<file path="src/rtl/myla_trig_capture.sv">
// MyLA capture core: Wishbone slave sampling a probe bus into a pre-trigger ring,
// with mask/value trigger, post-trigger count, sample divider and done interrupt.
module myla_trig_capture #(
  parameter int DBITS   = 16,
  parameter int QBITS   = 4,
  parameter int DIVBITS = 16
) (
  input  logic             CLK_I,
  input  logic             RES_N_I,
  input  logic [2:0]       ADR_I,
  input  logic             WE_I,
  input  logic             CYC_I,
  input  logic             STB_I,
  input  logic [DBITS-1:0] DAT_I,
  output logic             ACK_O,
  output logic [DBITS-1:0] DAT_O,
  input  logic [DBITS-1:0] CHAN_I,
  input  logic             GATE_I,
  output logic             IRQ_O
);
  localparam int PBITS = QBITS + 1;

  typedef enum logic [1:0] {IDLE, ARMED, TRIG, DONE} state_t;

  state_t             state, state_nxt;
  logic [DBITS-1:0]   mem [2**QBITS];
  logic [QBITS-1:0]   rp, wp, rp_inc, wp_inc;
  logic               ovf;
  logic [DBITS-1:0]   mask, value;
  logic [DIVBITS-1:0] div, divcnt;
  logic [PBITS-1:0]   post, postcnt, postcnt_nxt, post_inc;
  logic               full, empty;
  logic               bus_wr, arm_wr, abort_wr, ovf_clr, pop;
  logic               sampling, tick, strobe, match;
  logic               capture, drop, ovf_set;
  logic [DBITS-1:0]   rdata;

  // Handshake: a request (CYC_I & STB_I) is answered by ACK_O one cycle later for exactly
  // one cycle; the master holds the request through the ACK_O cycle, where writes commit.
  assign bus_wr   = ACK_O & CYC_I & STB_I & WE_I;
  assign arm_wr   = bus_wr & (ADR_I == 3'd0) & DAT_I[0] & ~DAT_I[1];
  assign abort_wr = bus_wr & (ADR_I == 3'd0) & DAT_I[1];
  assign ovf_clr  = bus_wr & (ADR_I == 3'd0) & DAT_I[5];

  assign rp_inc = rp + QBITS'(1);
  assign wp_inc = wp + QBITS'(1);
  assign full   = (wp_inc == rp);
  assign empty  = (wp == rp);
  assign pop    = bus_wr & (ADR_I == 3'd1) & ~empty;

  // An ARM commit restarts everything, so no sample is taken in that cycle.
  assign sampling = ((state == ARMED) | (state == TRIG)) & ~arm_wr;
  assign tick     = (divcnt == '0);
  assign strobe   = sampling & tick & GATE_I;
  assign match    = ((CHAN_I ^ value) & mask) == '0;
  assign post_inc = postcnt + PBITS'(1);

  always_comb begin
    state_nxt   = state;
    capture     = 1'b0;
    drop        = 1'b0;
    ovf_set     = 1'b0;
    postcnt_nxt = postcnt;
    case (state)
      ARMED: if (strobe) begin
        capture = 1'b1;
        drop    = full;
        if (match) begin
          postcnt_nxt = '0;
          state_nxt   = (post == '0) ? DONE : TRIG;
        end
      end
      TRIG: if (strobe) begin
        capture     = ~full;
        ovf_set     = full;
        postcnt_nxt = post_inc;
        if (post_inc == post) state_nxt = DONE;
      end
      default: ;
    endcase
    if (abort_wr)    state_nxt = IDLE;
    else if (arm_wr) state_nxt = ARMED;
  end

  always_ff @(posedge CLK_I or negedge RES_N_I) begin
    if (!RES_N_I) begin
      ACK_O   <= 1'b0;
      state   <= IDLE;
      rp      <= '0;
      wp      <= '0;
      ovf     <= 1'b0;
      mask    <= '0;
      value   <= '0;
      div     <= '0;
      post    <= '0;
      divcnt  <= '0;
      postcnt <= '0;
    end else begin
      ACK_O   <= CYC_I & STB_I & ~ACK_O;
      state   <= state_nxt;
      postcnt <= postcnt_nxt;
      if (arm_wr) begin
        rp     <= '0;
        wp     <= '0;
        divcnt <= '0;
      end else begin
        if (sampling) divcnt <= tick ? div : divcnt - DIVBITS'(1);
        if (capture)  wp <= wp_inc;
        // A ring drop and a host pop in the same cycle free a single slot.
        if (drop | pop) rp <= rp_inc;
      end
      if (arm_wr | ovf_clr) ovf <= 1'b0;
      else if (ovf_set)     ovf <= 1'b1;
      if (bus_wr && ADR_I == 3'd2) mask  <= DAT_I;
      if (bus_wr && ADR_I == 3'd3) value <= DAT_I;
      if (bus_wr && ADR_I == 3'd4) div   <= DAT_I[DIVBITS-1:0];
      if (bus_wr && ADR_I == 3'd5) post  <= DAT_I[PBITS-1:0];
    end
  end

  always_ff @(posedge CLK_I) begin
    if (capture) mem[wp] <= CHAN_I;
  end

  always_comb begin
    rdata = '0;
    case (ADR_I)
      3'd0: rdata[5:0] = {ovf, state == DONE, state == TRIG, state == ARMED, full, empty};
      3'd1: if (!empty) rdata = mem[rp];
      3'd2: rdata = mask;
      3'd3: rdata = value;
      3'd4: rdata[DIVBITS-1:0] = div;
      3'd5: rdata[PBITS-1:0] = post;
      3'd6: rdata[QBITS-1:0] = wp - rp;
      default: ;
    endcase
  end

  assign DAT_O = (ACK_O & ~WE_I) ? rdata : '0;
  assign IRQ_O = (state == DONE);
endmodule
</file>
<file path="config.mk">
export PLATFORM = asap7
export DESIGN_NAME = myla_trig_capture
export DESIGN_NICKNAME = d
export VERILOG_FILES = /design/src/rtl/myla_trig_capture.sv
export SDC_FILE = /design/constraint.sdc
export NUM_CORES = 1
export LEC_CHECK = 0
export ABC_AREA = 1
export BUFFER_PORTS_ARGS = -buffer_cell BUFx3_ASAP7_75t_R
export CORE_UTILIZATION = 30
export CORNER = BC
export CTS_CLUSTER_DIAMETER = 30
export DETAILED_ROUTE_END_ITERATION = 6
export HOLD_SLACK_MARGIN = 5.0
export PLACE_DENSITY = 0.55
export SLEW_MARGIN = 25
export SYNTH_ARGS = -nofsm -noshare
export SYNTH_HDL_FRONTEND = slang
export SYNTH_SLANG_ARGS = --single-unit
export TNS_END_PERCENT = 100
</file>
<file path="constraint.sdc">
# times in ps, capacitances in fF
create_clock -name CLK_I -period 320 [get_ports CLK_I]
set_clock_uncertainty 15 [all_clocks]
set_input_delay 48 -clock CLK_I [delete_from_list [all_inputs] [get_ports CLK_I]]
set_output_delay 48 -clock CLK_I [all_outputs]
set_load 10 [all_outputs]
</file>
Word-level counts from Yosys, hierarchy flattened. Memory sizes are Yosys's and may differ from the RTL's. Index checks and enable logic that the tools add are counted. Widths: inputs -> output; s select.

Register bits after elaboration: 86. Memory bits (writable): 256. Output and inout bits: 18. Memories kept: 1.

Memory list: mem (words 16, width 16, read ports 1, clocked after Yosys merged registers in 0, write ports 1, RTL line 26) `logic [DBITS-1:0] mem [2**QBITS];`.

Add/subtract/negate cells: 5. Eq/ne operators: 19. Muxes and demuxes: 35. Bitwise operators: 27. Reduce and logical (&&, ||, !) cells: 16.

Operators with widths (number): $mux 16 (5); $pmux 10 s4 (1); $logic_not 16->1 (2); $pmux 4 s7 (1); $and 1x1->1 (16); $and 16x16->16 (1); $mux 4 (4); $ne 4x4->1 const B (4); $sub 16x1->16 const B (1); $xor 16x16->16 (1); $mux 5 (3); $mux 2 (6); $mux 1 (10); $pmux 5 s2 (1); $reduce_bool 2->1 (5); $eq 3x3->1 const B (3); $add 4x1->4 const B (2); $eq 4x4->1 (2); $eq 3x2->1 const B (2); $ne 2x2->1 const B (3); $not 1->1 (6); $pmux 1 s6 (1); $add 5x1->5 const B (1); $eq 5x5->1 (1); other kinds (14) (20).

Longest topological paths before layout. Gate-level depths: netlist of run 1.

Depth after elaboration: 15. Gate-level depth with buffers: 13. Mapped depth without buffers: 12.

Worst setup path before layout of run 1. No wires, ideal clock.

Path kind: register to register. From: register ACK_O. To: memory mem[13][15]. Library setup time: 15.3 ps. Data arrival time: 282.3 ps. Required time: 289.7 ps. Path slack: 7.4 ps. Cell stages (with the launch flop): 11. Path buffers: 1. Cell sequence: DFFASRHQNx1 INVx1 NAND3x1 NOR2x2 NAND3x1 NAND3x2 NOR2x2 NAND2x2 BUFx6f OAI21x1 NAND2x2.

Word-level cells in the longest chain between the ends: 14. Elaborated cells on any way between the ends: 15. Those cells by class: mux: 5; bitwise: 10.

RTL lines: from (decl) (RTL line 15) `output logic ACK_O,`; from (signal assigned) (RTL line 99) `ACK_O <= CYC_I & STB_I & ~ACK_O;`; $and 1x1->1 (*) (3 in a row) (RTL line 40) `assign bus_wr = ACK_O & CYC_I & STB_I & WE_I;`; $and 1x1->1 (*) (3 in a row) (RTL line 41) `assign arm_wr = bus_wr & (ADR_I == 3'd0) & DAT_I[0] & ~DAT_I[1];`; $not 1->1 (*) (RTL line 52) `assign sampling = ((state == ARMED) | (state == TRIG)) & ~arm_wr;`; $and 1x1->1 (*) (RTL line 52); $and 1x1->1 (*) (2 in a row) (RTL line 54) `assign strobe = sampling & tick & GATE_I;`; $mux 1, on equally long branches (RTL line 73, 65); $pmux 1 s2 (*) (RTL line 64) `case (state)`; $mux 1 (*) (RTL line 122) `if (capture) mem[wp] <= CHAN_I;`; $mux 1 (not written as such) (*) (RTL line 122); to (decl) (RTL line 26).

Mark *: on every way between the ends. The rest lies on a longest branch, timed or not.

Worst setup path in the final report of run 1.
From: register rp[0]. To: output port DAT_O[11].

Word-level cells in the longest chain between the ends: 4. Elaborated cells on any way between the ends: 5. Those cells by class: eq/ne: 1; mux: 3; memory: 1.

RTL lines: from (decl) (RTL line 27) `logic [QBITS-1:0] rp, wp, rp_inc, wp_inc;`; from (signal assigned) (RTL line 110) `if (drop | pop) rp <= rp_inc;`; $mem_v2 16x16 / $eq 4x4->1 (equally long branches); $mux 16 (*) (RTL line 129) `3'd1: if (!empty) rdata = mem[rp];`; $pmux 10 s4 (*) (RTL line 127) `case (ADR_I)`; $mux 16 (*) (RTL line 139) `assign DAT_O = (ACK_O & ~WE_I) ? rdata : '0;`; to (decl) (RTL line 16) `output logic [DBITS-1:0] DAT_O,`.

Marked as above.

==> results.yml, run 1 <==
drt:
  wl_per_cell_um: 2.85
  firstDrtPassIters: 6
  via_count: 22500
  m4_length_um: 648
  wl_m3_mm: 4.28
  ant_nets: 0
  drc: 0
  drt-initial-drc-count: 334
  vias_per_cell: 7.50
  m2_length_mm: 3.49
  wl_mm: 8.56
setup_path:
  startpoint_type: "register"
  reg2reg_setup_slack_ps: 6
  path_cells: "BUFx3, BUFx6f, BUFx3, BUFx16f, AO21x1, AO21x1, NAND2x1, OA211x2, OAI21x1, AOI21x1, BUFx6f"
  timing.rr.end: "mem[6][8]"
  cp-startpoint: "rp[0]"
  critPathCaptureType: "output port"
  r2r_cells: 12
  slowest_delay_ps: 45
  critical_path_class: "reg2out"
  path_max_fanout: 23
  arrival_ps: 319
  r2r-start: "wp[0]"
  slowest_stage: "DFFASRHQNx1"
  required_ps: 257
final_layout:
  num-fill-cells: 4879
  nNetsFinal: 2733
  antenna_cells: 0
  multi_input_area_sq_um: 176
  area_delta_synth_final_pct: 12.2
  final-seq-area_sq_um: 107
  final_cells: 3004
  drive_above_1_share_pct: 18.9
outcome:
  violations: "negative setup slack"
  status: "complete, but fails checks"
cts:
  clock_path_buffers: 3
  cts_sinks: 342
  cts_buffers: 21
  cts_max_level: 1
  clkTransAtPathRegs_ps: 15
  cts_tree: "done"
  clk_latency_ps: 74
  cts-root-buf: "BUFx8"
sta:
  worst_pin_slew_ps: 189
  fmax_ghz: 2.62
  final-setup-viol-count: 16
  hold_viol: 0
  finalCritPeriodShare_pct: 119
  period_minus_slack_ps: 382
  slew_headroom_pct: 40.8
  rsz0062_at_grt: "true"
  slew_violations: 0
  fin_ws_ps: -62.1
power:
  ir_worst_vdd_mv: 9.23
  power_leakage_nw: 226
  p_per_area_mw_per_mm2: 15100
global_route:
  grt_pass1_vias: 19400
  globalRoute.totalOverflow: 0
  grt_max_degree: 65
  grt_usage_pct: 8.35
  grt_pass1_wl_mm: 12.3
worst_hold_path:
  min_path_cells: 5
  whs_endpoint: "mem[7][10]"
  min_path_type: "in2reg"
  hold_start: "CHAN_I[10]"
floorplan:
  initial_core_util_pct: 30.4
  fp.dieW_um: 34.5
  die-height_um: 34.5
  core_area_sq_mm: 0.00104
  rows: 119
  ios: 59
  die_area_sq_mm: 0.00119
place:
  place.gp.congestion: 0.566
  placedCellCount: 2861
  pre_cts_ws_ps: 5.03
  portBuffers: 58
  hpwl_mm: 5.62
logic_synthesis:
  synthTopCellsByCount: "INVx1, NAND2x1, OAI21x1, DFFHQNx1, NAND3x1"
  async_flop_share_pct: 25.1
  ys.flop_type: "DFFHQNx1"
  synth_cell_types: 41
  synth_most_common_cell: "INVx1"
  synth_top_area_share_pct: 23.6
  ys_seq_area_share_pct: 33.9
  syn_area_per_cell_sq_um: 0.128
  synth.cell_area_sq_um: 316
  syn_inst: 2475
  synth_top_area_cell: "DFFHQNx1"
  ys.warnings.count: 1
  synth.ff_latch_count: 342
  yosys-top-cells-area: "DFFHQNx1, NAND3x1, DFFASRHQNx1"
run:
  max-cap-violations: 0
==> worst max-delay path: cells and delay by family, from the launching register on <==
kind,cells,cell delay [ps]
AO/OA/AOI/OAI,5,86
buffers and inverters,5,90
flip-flops,1,45
AND/OR/NAND/NOR,1,9
==> sequential cells by signal, indices dropped and copies added, names as in the netlist, 4 cells and up <==
signal	flops
value	16
div	16
divcnt	16
wp	4
rp	4
mask	16
post	5
postcnt	5
mem	256
==> timing repair <==
action | in CTS | in global routing
setup buffers | 16 | 17
endpoints found under the setup margin | 16 | 70
resized for setup | 45 | 36
hold buffers | 64 | 1
gates cloned | 4 | 5
hold endpoints to repair | 99 | 1
pin swaps | 7 | 25
==> cell usage in the layout (no fill, tap or decap), types with 14 or more instances in the layout <==
master	instances
AND3x1	18
BUFx3	152
AOI21x1	58
NAND2x1	350
AO221x1	17
NOR2x1	111
TIEHIx1	86
DFFASRHQNx1	86
NOR3x1	23
NAND3x1	230
AO32x1	25
BUFx16f	19
AOI221x1	36
INVx1	400
AO21x1	182
NAND2x2	14
BUFx6f	71
BUFx2	69
DFFHQNx1	256
OA21x2	53
AND2x2	16
OAI21x1	274
XOR2x2	29
==> stage by stage <==
stage	util (%)	TNS, ps	hold WS [ps]	cell area, sq um	total power [mW]
4_1_cts	33.7	-784	5.42	351	5.37
6_report	34.1	-870	9.09	355	5.37
3_3_place_gp	32.1	0	24.7	334	3.98
3_5_place_dp	32.1	0	24.0	334	3.98
5_1_grt	34.1	-1013	5.27	355	5.51
2_1_floorplan	-	0	16.1	320	3.64
==> layer usage <==
metal	track usage [%]	share of wire (%)	up-vias
M4	1.38	7.6	91
M7	0	0	-
M2	20.5	41	13000
M3	17.5	50	1073
M5	0.901	1.7	0
M6	0	0	0
M1	-	-	8348
==> cells by family (layout without fill, tap and decap cells) <==
group,count (synthesis),in the layout,synth area share [%]
compound gates,687,687,24.8
simple gates,795,795,28.5
buf+inv,610,756,10.7
flops,342,342,33.9
fa+ha+maj,1,1,0.0645
other cells,1,86,0.0138
xor+xnor,39,39,1.98
==> worst max path at each step <==
stage / endpoint / slack [ps] / cells past startpoint
after floorplan: mem[13][15] / 7 / 10
after detailed placement: mem[5][8] / 5 / 12
after CTS: DAT_O[4] / -55 / 10
after global placement: mem[5][8] / 6 / 12
final: DAT_O[11] / -62 / 11
after global routing: DAT_O[11] / -69 / 11
==> layout make-up <==
class | count | share of cell area, %
Multi-Input combinational cell | 1522 | 49.6
Tie cell | 86 | 1.06
Sequential cell | 342 | 30.2
Tap cell | 298 | 2.45
Inverter | 411 | 5.13
Timing Repair Buffer | 307 | 8.94
Clock inverter | 8 | 0.279
Clock buffer | 30 | 2.29
==> power breakdown <==
part	internal, mW	total (mW)	switching, mW
sequential	1.70	1.80	0.0921
combinational	0.729	2.20	1.47
clock	0.735	1.38	0.640
No activity file was read; power rests on OpenSTA's default activity.
==> run 2: changes to the inputs <==
==> constraint.sdc (replaced) <==
# times in ps, capacitances in fF
create_clock -name CLK_I -period 320 [get_ports CLK_I]
set_clock_uncertainty 15 [all_clocks]
set_input_delay 32 -clock CLK_I [delete_from_list [all_inputs] [get_ports CLK_I]]
set_output_delay 32 -clock CLK_I [all_outputs]
set_load 10 [all_outputs]
==> run 2 against run 1 <==
  * The run still ends with negative setup slack unresolved
  * Die area did not move
  * Final area rose by 0.55%
  * Register-to-register slack barely moved
  * Sequential power barely moved
  * Clock power fell by 5%
  * Final cell count rose by 1.4%
  * Global-route usage rose by 0.12 points
  * Largest cell class unchanged
  * Largest power group unchanged
==> results.yml, run 2 (same netlist as run 1, synthesis figures left out) <==
drt:
  drt-initial-drc-count: 406
  via_count: 22700
  vias_per_cell: 7.46
  firstDrtPassIters: 4
  wl_mm: 8.64
  drc: 0
  ant_nets: 0
  wl_per_cell_um: 2.84
cts:
  cts-root-buf: "BUFx8"
  cts_buffers: 20
  clk_latency_ps: 72
  clock_path_buffers: 3
  clkTransAtPathRegs_ps: 14
  cts_sinks: 342
  cts_tree: "done"
  cts_max_level: 1
setup_path:
  cp-startpoint: "rp[0]"
  arrival_ps: 307
  startpoint_type: "register"
  cp_top_family: "compound AO/OA/AOI/OAI gates"
  critical_path_class: "reg2out"
  slowest_stage: "DFFASRHQNx1"
  r2r_cells: 14
  critPathCaptureType: "output port"
  path_cells: "BUFx3, BUFx6f, BUFx10, AO21x1, AO21x1, NAND2x1, OA211x2, OAI21x1, AOI21x1, BUFx6f"
  required_ps: 273
  path_max_fanout: 41
  crit_cells: 10
  cp.buffers_inverters: 4
  r2r-start: "wp[0]"
  slowest_delay_ps: 47
final_layout:
  antenna_cells: 0
  final_cells: 3047
  final_common_cell: "INVx1"
  regMostFlops: "mem"
  nNetsFinal: 2777
  layout.cells.most_common_list: "INVx1, NAND2x1, OAI21x1"
  drive_above_1_share_pct: 20.0
  num-fill-cells: 4953
  final_core_util_pct: 34.3
  fin_area_sq_um: 357
  largest_reg_flops: 256
  area_delta_synth_final_pct: 12.8
floorplan:
  ios: 59
  rows: 119
  die_area_sq_mm: 0.00119
  core_area_sq_mm: 0.00104
  die-height_um: 34.5
  initial_core_util_pct: 30.4
  fp.dieW_um: 34.5
sta:
  whs_ps: 8.10
  rsz0062_at_grt: "true"
  fin_ws_ps: -33.9
  fmax_ghz: 2.83
  final-setup-viol-count: 16
  hold_viol: 0
  period_minus_slack_ps: 354
  fin_tns_setup_ps: -459
  slew_violations: 0
  finalCritPeriodShare_pct: 111
  worst_pin_slew_ps: 162
  slew_headroom_pct: 49.4
place:
  pre_cts_ws_ps: 11.5
  placedCellCount: 2850
  place.gp.congestion: 0.575
  portBuffers: 58
  placed_cell_area_sq_um: 333
  hpwl_mm: 5.58
worst_hold_path:
  min_path_cells: 6
  min_path_type: "in2reg"
  hold_start: "CHAN_I[10]"
global_route:
  grt_usage_pct: 8.47
  grt_max_degree: 53
  grt_pass1_vias: 19800
  grt_pass1_wl_mm: 12.4
  globalRoute.totalOverflow: 0
power:
  power_mw: 5.28
  p_per_area_mw_per_mm2: 14800
  power_leakage_nw: 226
  ir_worst_vdd_mv: 9.18
run:
  max-cap-violations: 0
outcome:
  violations: "negative setup slack"
  status: "complete, but fails checks"
[run 2: repair_timing]
action                                 in CTS  in global routing
endpoints found under the hold margin     359                  1
setup endpoints to repair                  16                 64
gates cloned                                5                  1
pin swaps                                  13                 13
setup buffers                              20                  9
gates resized for setup                    64                  5
hold buffers                              125                  1
[run 2: routing by layer]
metal	wire, um	vias up	global-route usage [%]
M2	3600	13200	21.1
M1	-	8437	-
M3	4300	1047	17.8
M7	0	-	0
M6	0	0	0
M5	130	0	0.851
M4	611	77	1.06
[run 2: cell type report]
type	count	area, sq um	share of cell area, %
well taps	298	8.69	2.44
tie cells	86	3.76	1.05
inverters	411	18.2	5.09
clock buffers	33	8.06	2.26
multi-input cells	1522	176	49.3
repair buffers	352	34.4	9.64
flip-flops and latches	342	107	30.1
clock inverters	3	0.481	0.135
[run 2: where the power goes]
group	total [mW]	switching [mW]	internal, mW
clock	1.31	0.610	0.703
sequential	1.80	0.0917	1.70
combinational	2.17	1.46	0.711
total	5.28	2.17	3.12
[run 2: final timing paths]
check | slack [ps] | end
max | -34 | DAT_O[11]
min | 8 | mem[7][10]
max reg2reg | 6 | mem[8][15]
min reg2reg | 27 | mem[2][11]
max in group asynchronous | 217 | ACK_O
min in group asynchronous | 18 | post[2]
[run 2: tightest hold or removal path, cell delays in order]
cell	delay, ps
BUFx2	10
BUFx3	15
BUFx2	16
INVx1	9
BUFx2	15
OAI21x1	6
==> run 3: changes to the inputs <==
--- a/config.mk
+++ b/config.mk
@@ -5,7 +5,7 @@
 export SDC_FILE = /design/constraint.sdc
 export NUM_CORES = 1
 export LEC_CHECK = 0
-export ABC_AREA = 1
+export ABC_AREA = 0
 export BUFFER_PORTS_ARGS = -buffer_cell BUFx3_ASAP7_75t_R
 export CORE_UTILIZATION = 30
 export CORNER = BC
==> run 3 against run 2 <==
  * The run still ends with negative setup slack unresolved
  * Via count fell by 3.7%
  * Global-route usage up 0.48 points
  * Count of clock-buffer cells in the layout shrank 4
  * Final cell count shrank 9.9%
  * Power down 26%
  * Sequential share of layout area increased by 4.2 points
  * Hold slack improved by 0.057 ps
  * Critical path type unchanged
==> results.yml, run 3 <==
floorplan:
  core_area_sq_um: 905
  ios: 59
  die_area_sq_mm: 0.00104
  rows: 111
  fp.dieW_um: 32.3
  die-height_um: 32.3
  initial_core_util_pct: 30.3
cts:
  cts_tree: "done"
  clk_latency_ps: 76
  cts_max_level: 1
  clock_path_buffers: 3
  cts_buffers: 20
  clkTransAtPathRegs_ps: 17
  cts_sinks: 342
  cts-root-buf: "BUFx8"
logic_synthesis:
  ys.flop_type: "DFFHQNx1"
  synth_top_area_share_pct: 27.2
  synth_cell_types: 48
  synthTopCellsByCount: "AO21x1, OA21x2, INVx1, DFFHQNx1, NAND2x1"
  synth.ff_latch_count: 342
  async_flop_share_pct: 25.1
  ys.warnings.count: 1
  syn_inst: 2210
  yosys-top-cells-area: "DFFHQNx1, DFFASRHQNx1, OA21x2"
  syn_area_per_cell_sq_um: 0.124
  synth.cell_area_sq_um: 275
  synth_most_common_cell: "AO21x1"
  ys_seq_area_share_pct: 39.1
  synth_top_area_cell: "DFFHQNx1"
final_layout:
  drive_above_1_share_pct: 37.7
  layout.cells.most_common_list: "AO21x1, OA21x2, INVx1"
  regMostFlops: "mem"
  final_core_util_pct: 34.6
  largest_reg_flops: 256
  fin_area_sq_um: 313
  antenna_cells: 0
  final_common_cell: "AO21x1"
  area_delta_synth_final_pct: 13.9
  nNetsFinal: 2496
drt:
  vias_per_cell: 7.97
  ant_nets: 0
  firstDrtPassIters: 4
  wl_mm: 8.07
  via_count: 21900
  drt-initial-drc-count: 389
  wl_per_cell_um: 2.94
  drc: 0
power:
  p_per_area_mw_per_mm2: 12600
  ir_worst_vdd_mv: 4.62
  power_leakage_nw: 229
setup_path:
  path_max_fanout: 7
  critPathCaptureType: "output port"
  required_ps: 273
  startpoint_type: "register"
  arrival_ps: 318
  critical_path_class: "reg2out"
sta:
  final-setup-viol-count: 16
  rsz0062_at_grt: "true"
  fmax_ghz: 2.74
  slew_violations: 0
  slew_headroom_pct: 55.8
  whs_ps: 8.16
  finalCritPeriodShare_pct: 114
  period_minus_slack_ps: 365
  fin_ws_ps: -45.0
  hold_viol: 0
  worst_pin_slew_ps: 142
global_route:
  grt_pass1_vias: 18800
  globalRoute.totalOverflow: 0
  grt_pass1_wl_mm: 11.5
  grt_usage_pct: 8.95
  grt_max_degree: 81
outcome:
  status: "complete, but fails checks"
  violations: "negative setup slack"
place:
  place.gp.congestion: 0.576
  hpwl_mm: 4.91
  portBuffers: 58
  placed_cell_area_sq_um: 284
  pre_cts_ws_ps: 20.6
worst_hold_path:
  min_path_type: "in2reg"
run:
  max-cap-violations: 0
-- run 3: cell types whose count changed in the layout (fill, tap and decap cells not counted), sizes merged, moves of 109 or more --
| cell | previous run | this run |
|---|---|---|
| OA211 | 7 | 141 |
| AO21 | 183 | 340 |
| OAI21 | 274 | 6 |
| NAND3 | 232 | 3 |
| OA21 | 53 | 305 |
| INV | 413 | 304 |
| NAND2 | 364 | 154 |
-- run 3: area by class of cell --
type	count	area (sq um)
flip-flops and latches	342	107
clock inverters	7	1.36
clock buffers	29	7.81
well taps	278	8.11
multi-input cells	1376	139
inverters	299	13.1
fillers	4189	592
tie cells	86	3.76
repair buffers	329	32.4
-- run 3: cells by family after synthesis --
logic type / synth area share, %
adders and majority gates: 0.0744
xor gates and xnor gates: 1.70
AOI/OAI and AO/OA: 32.6
DFF: 39.1
other: 0.0159
buffers and inverters: 10.5
and+or+nand+nor: 16.0
-- run 3: final timing paths --
kind	cells past startpoint	end	start	slack, ps
setup / recovery	10	DAT_O[4]	rp[0]	-45
hold / removal	4	mem[10][0]	CHAN_I[0]	8
setup reg to reg	11	mem[3][7]	rp[0]	7
hold reg to reg	3	mem[7][2]	mem[7][2]	39
max in group asynchronous	7	value[6]	RES_N_I	225
min in group asynchronous	7	div[2]	RES_N_I	15
-- run 3: power breakdown --
group / total [mW] / internal [mW] / switching (mW)
registers: 1.78 / 1.68 / 0.0988
logic: 0.802 / 0.419 / 0.383
clock network: 1.36 / 0.714 / 0.642
total: 3.93 / 2.81 / 1.12
-- run 3: worst max-delay path, stage by stage, from the launching register on --
cell,delay (ps)
DFFASRHQNx1,47
BUFx6f,18
BUFx12f,14
BUFx24,24
NAND2x1,6
OA211x2,26
OR3x1,23
AND3x1,19
OA21x2,19
OA21x2,19
BUFx6f,17
-- run 3: layer usage --
metal	wire, um	share of wire [%]	up-vias	global-route usage (%)
M7	0	0	-	0
M6	0	0	0	0
M5	133	1.6	2	1.14
M4	882	11	100	2.39
M3	3870	48	1391	18.1
M2	3190	39	12500	21.9
M1	-	-	7883	-
-- run 3: per-stage QoR --
step / setup TNS (ps) / cells / total power, mW
3_5_place_dp: 0 / 2513 / 2.50
6_report: -659 / 2746 / 3.93
4_1_cts: -645 / 2729 / 3.92
2_1_floorplan: 0 / 2295 / 2.37
3_3_place_gp: 0 / 2513 / 2.49
5_1_grt: -801 / 2746 / 4.02
-- run 3: timing repair --
item / 4_1_cts / 5_1_grt
pin swaps: 6 / 21
gates cloned: 17 / 4
hold buffers: 154 / 2
setup buffers: 9 / 11
endpoints found under the hold margin: 404 / 5
setup endpoints to repair: 16 / 245
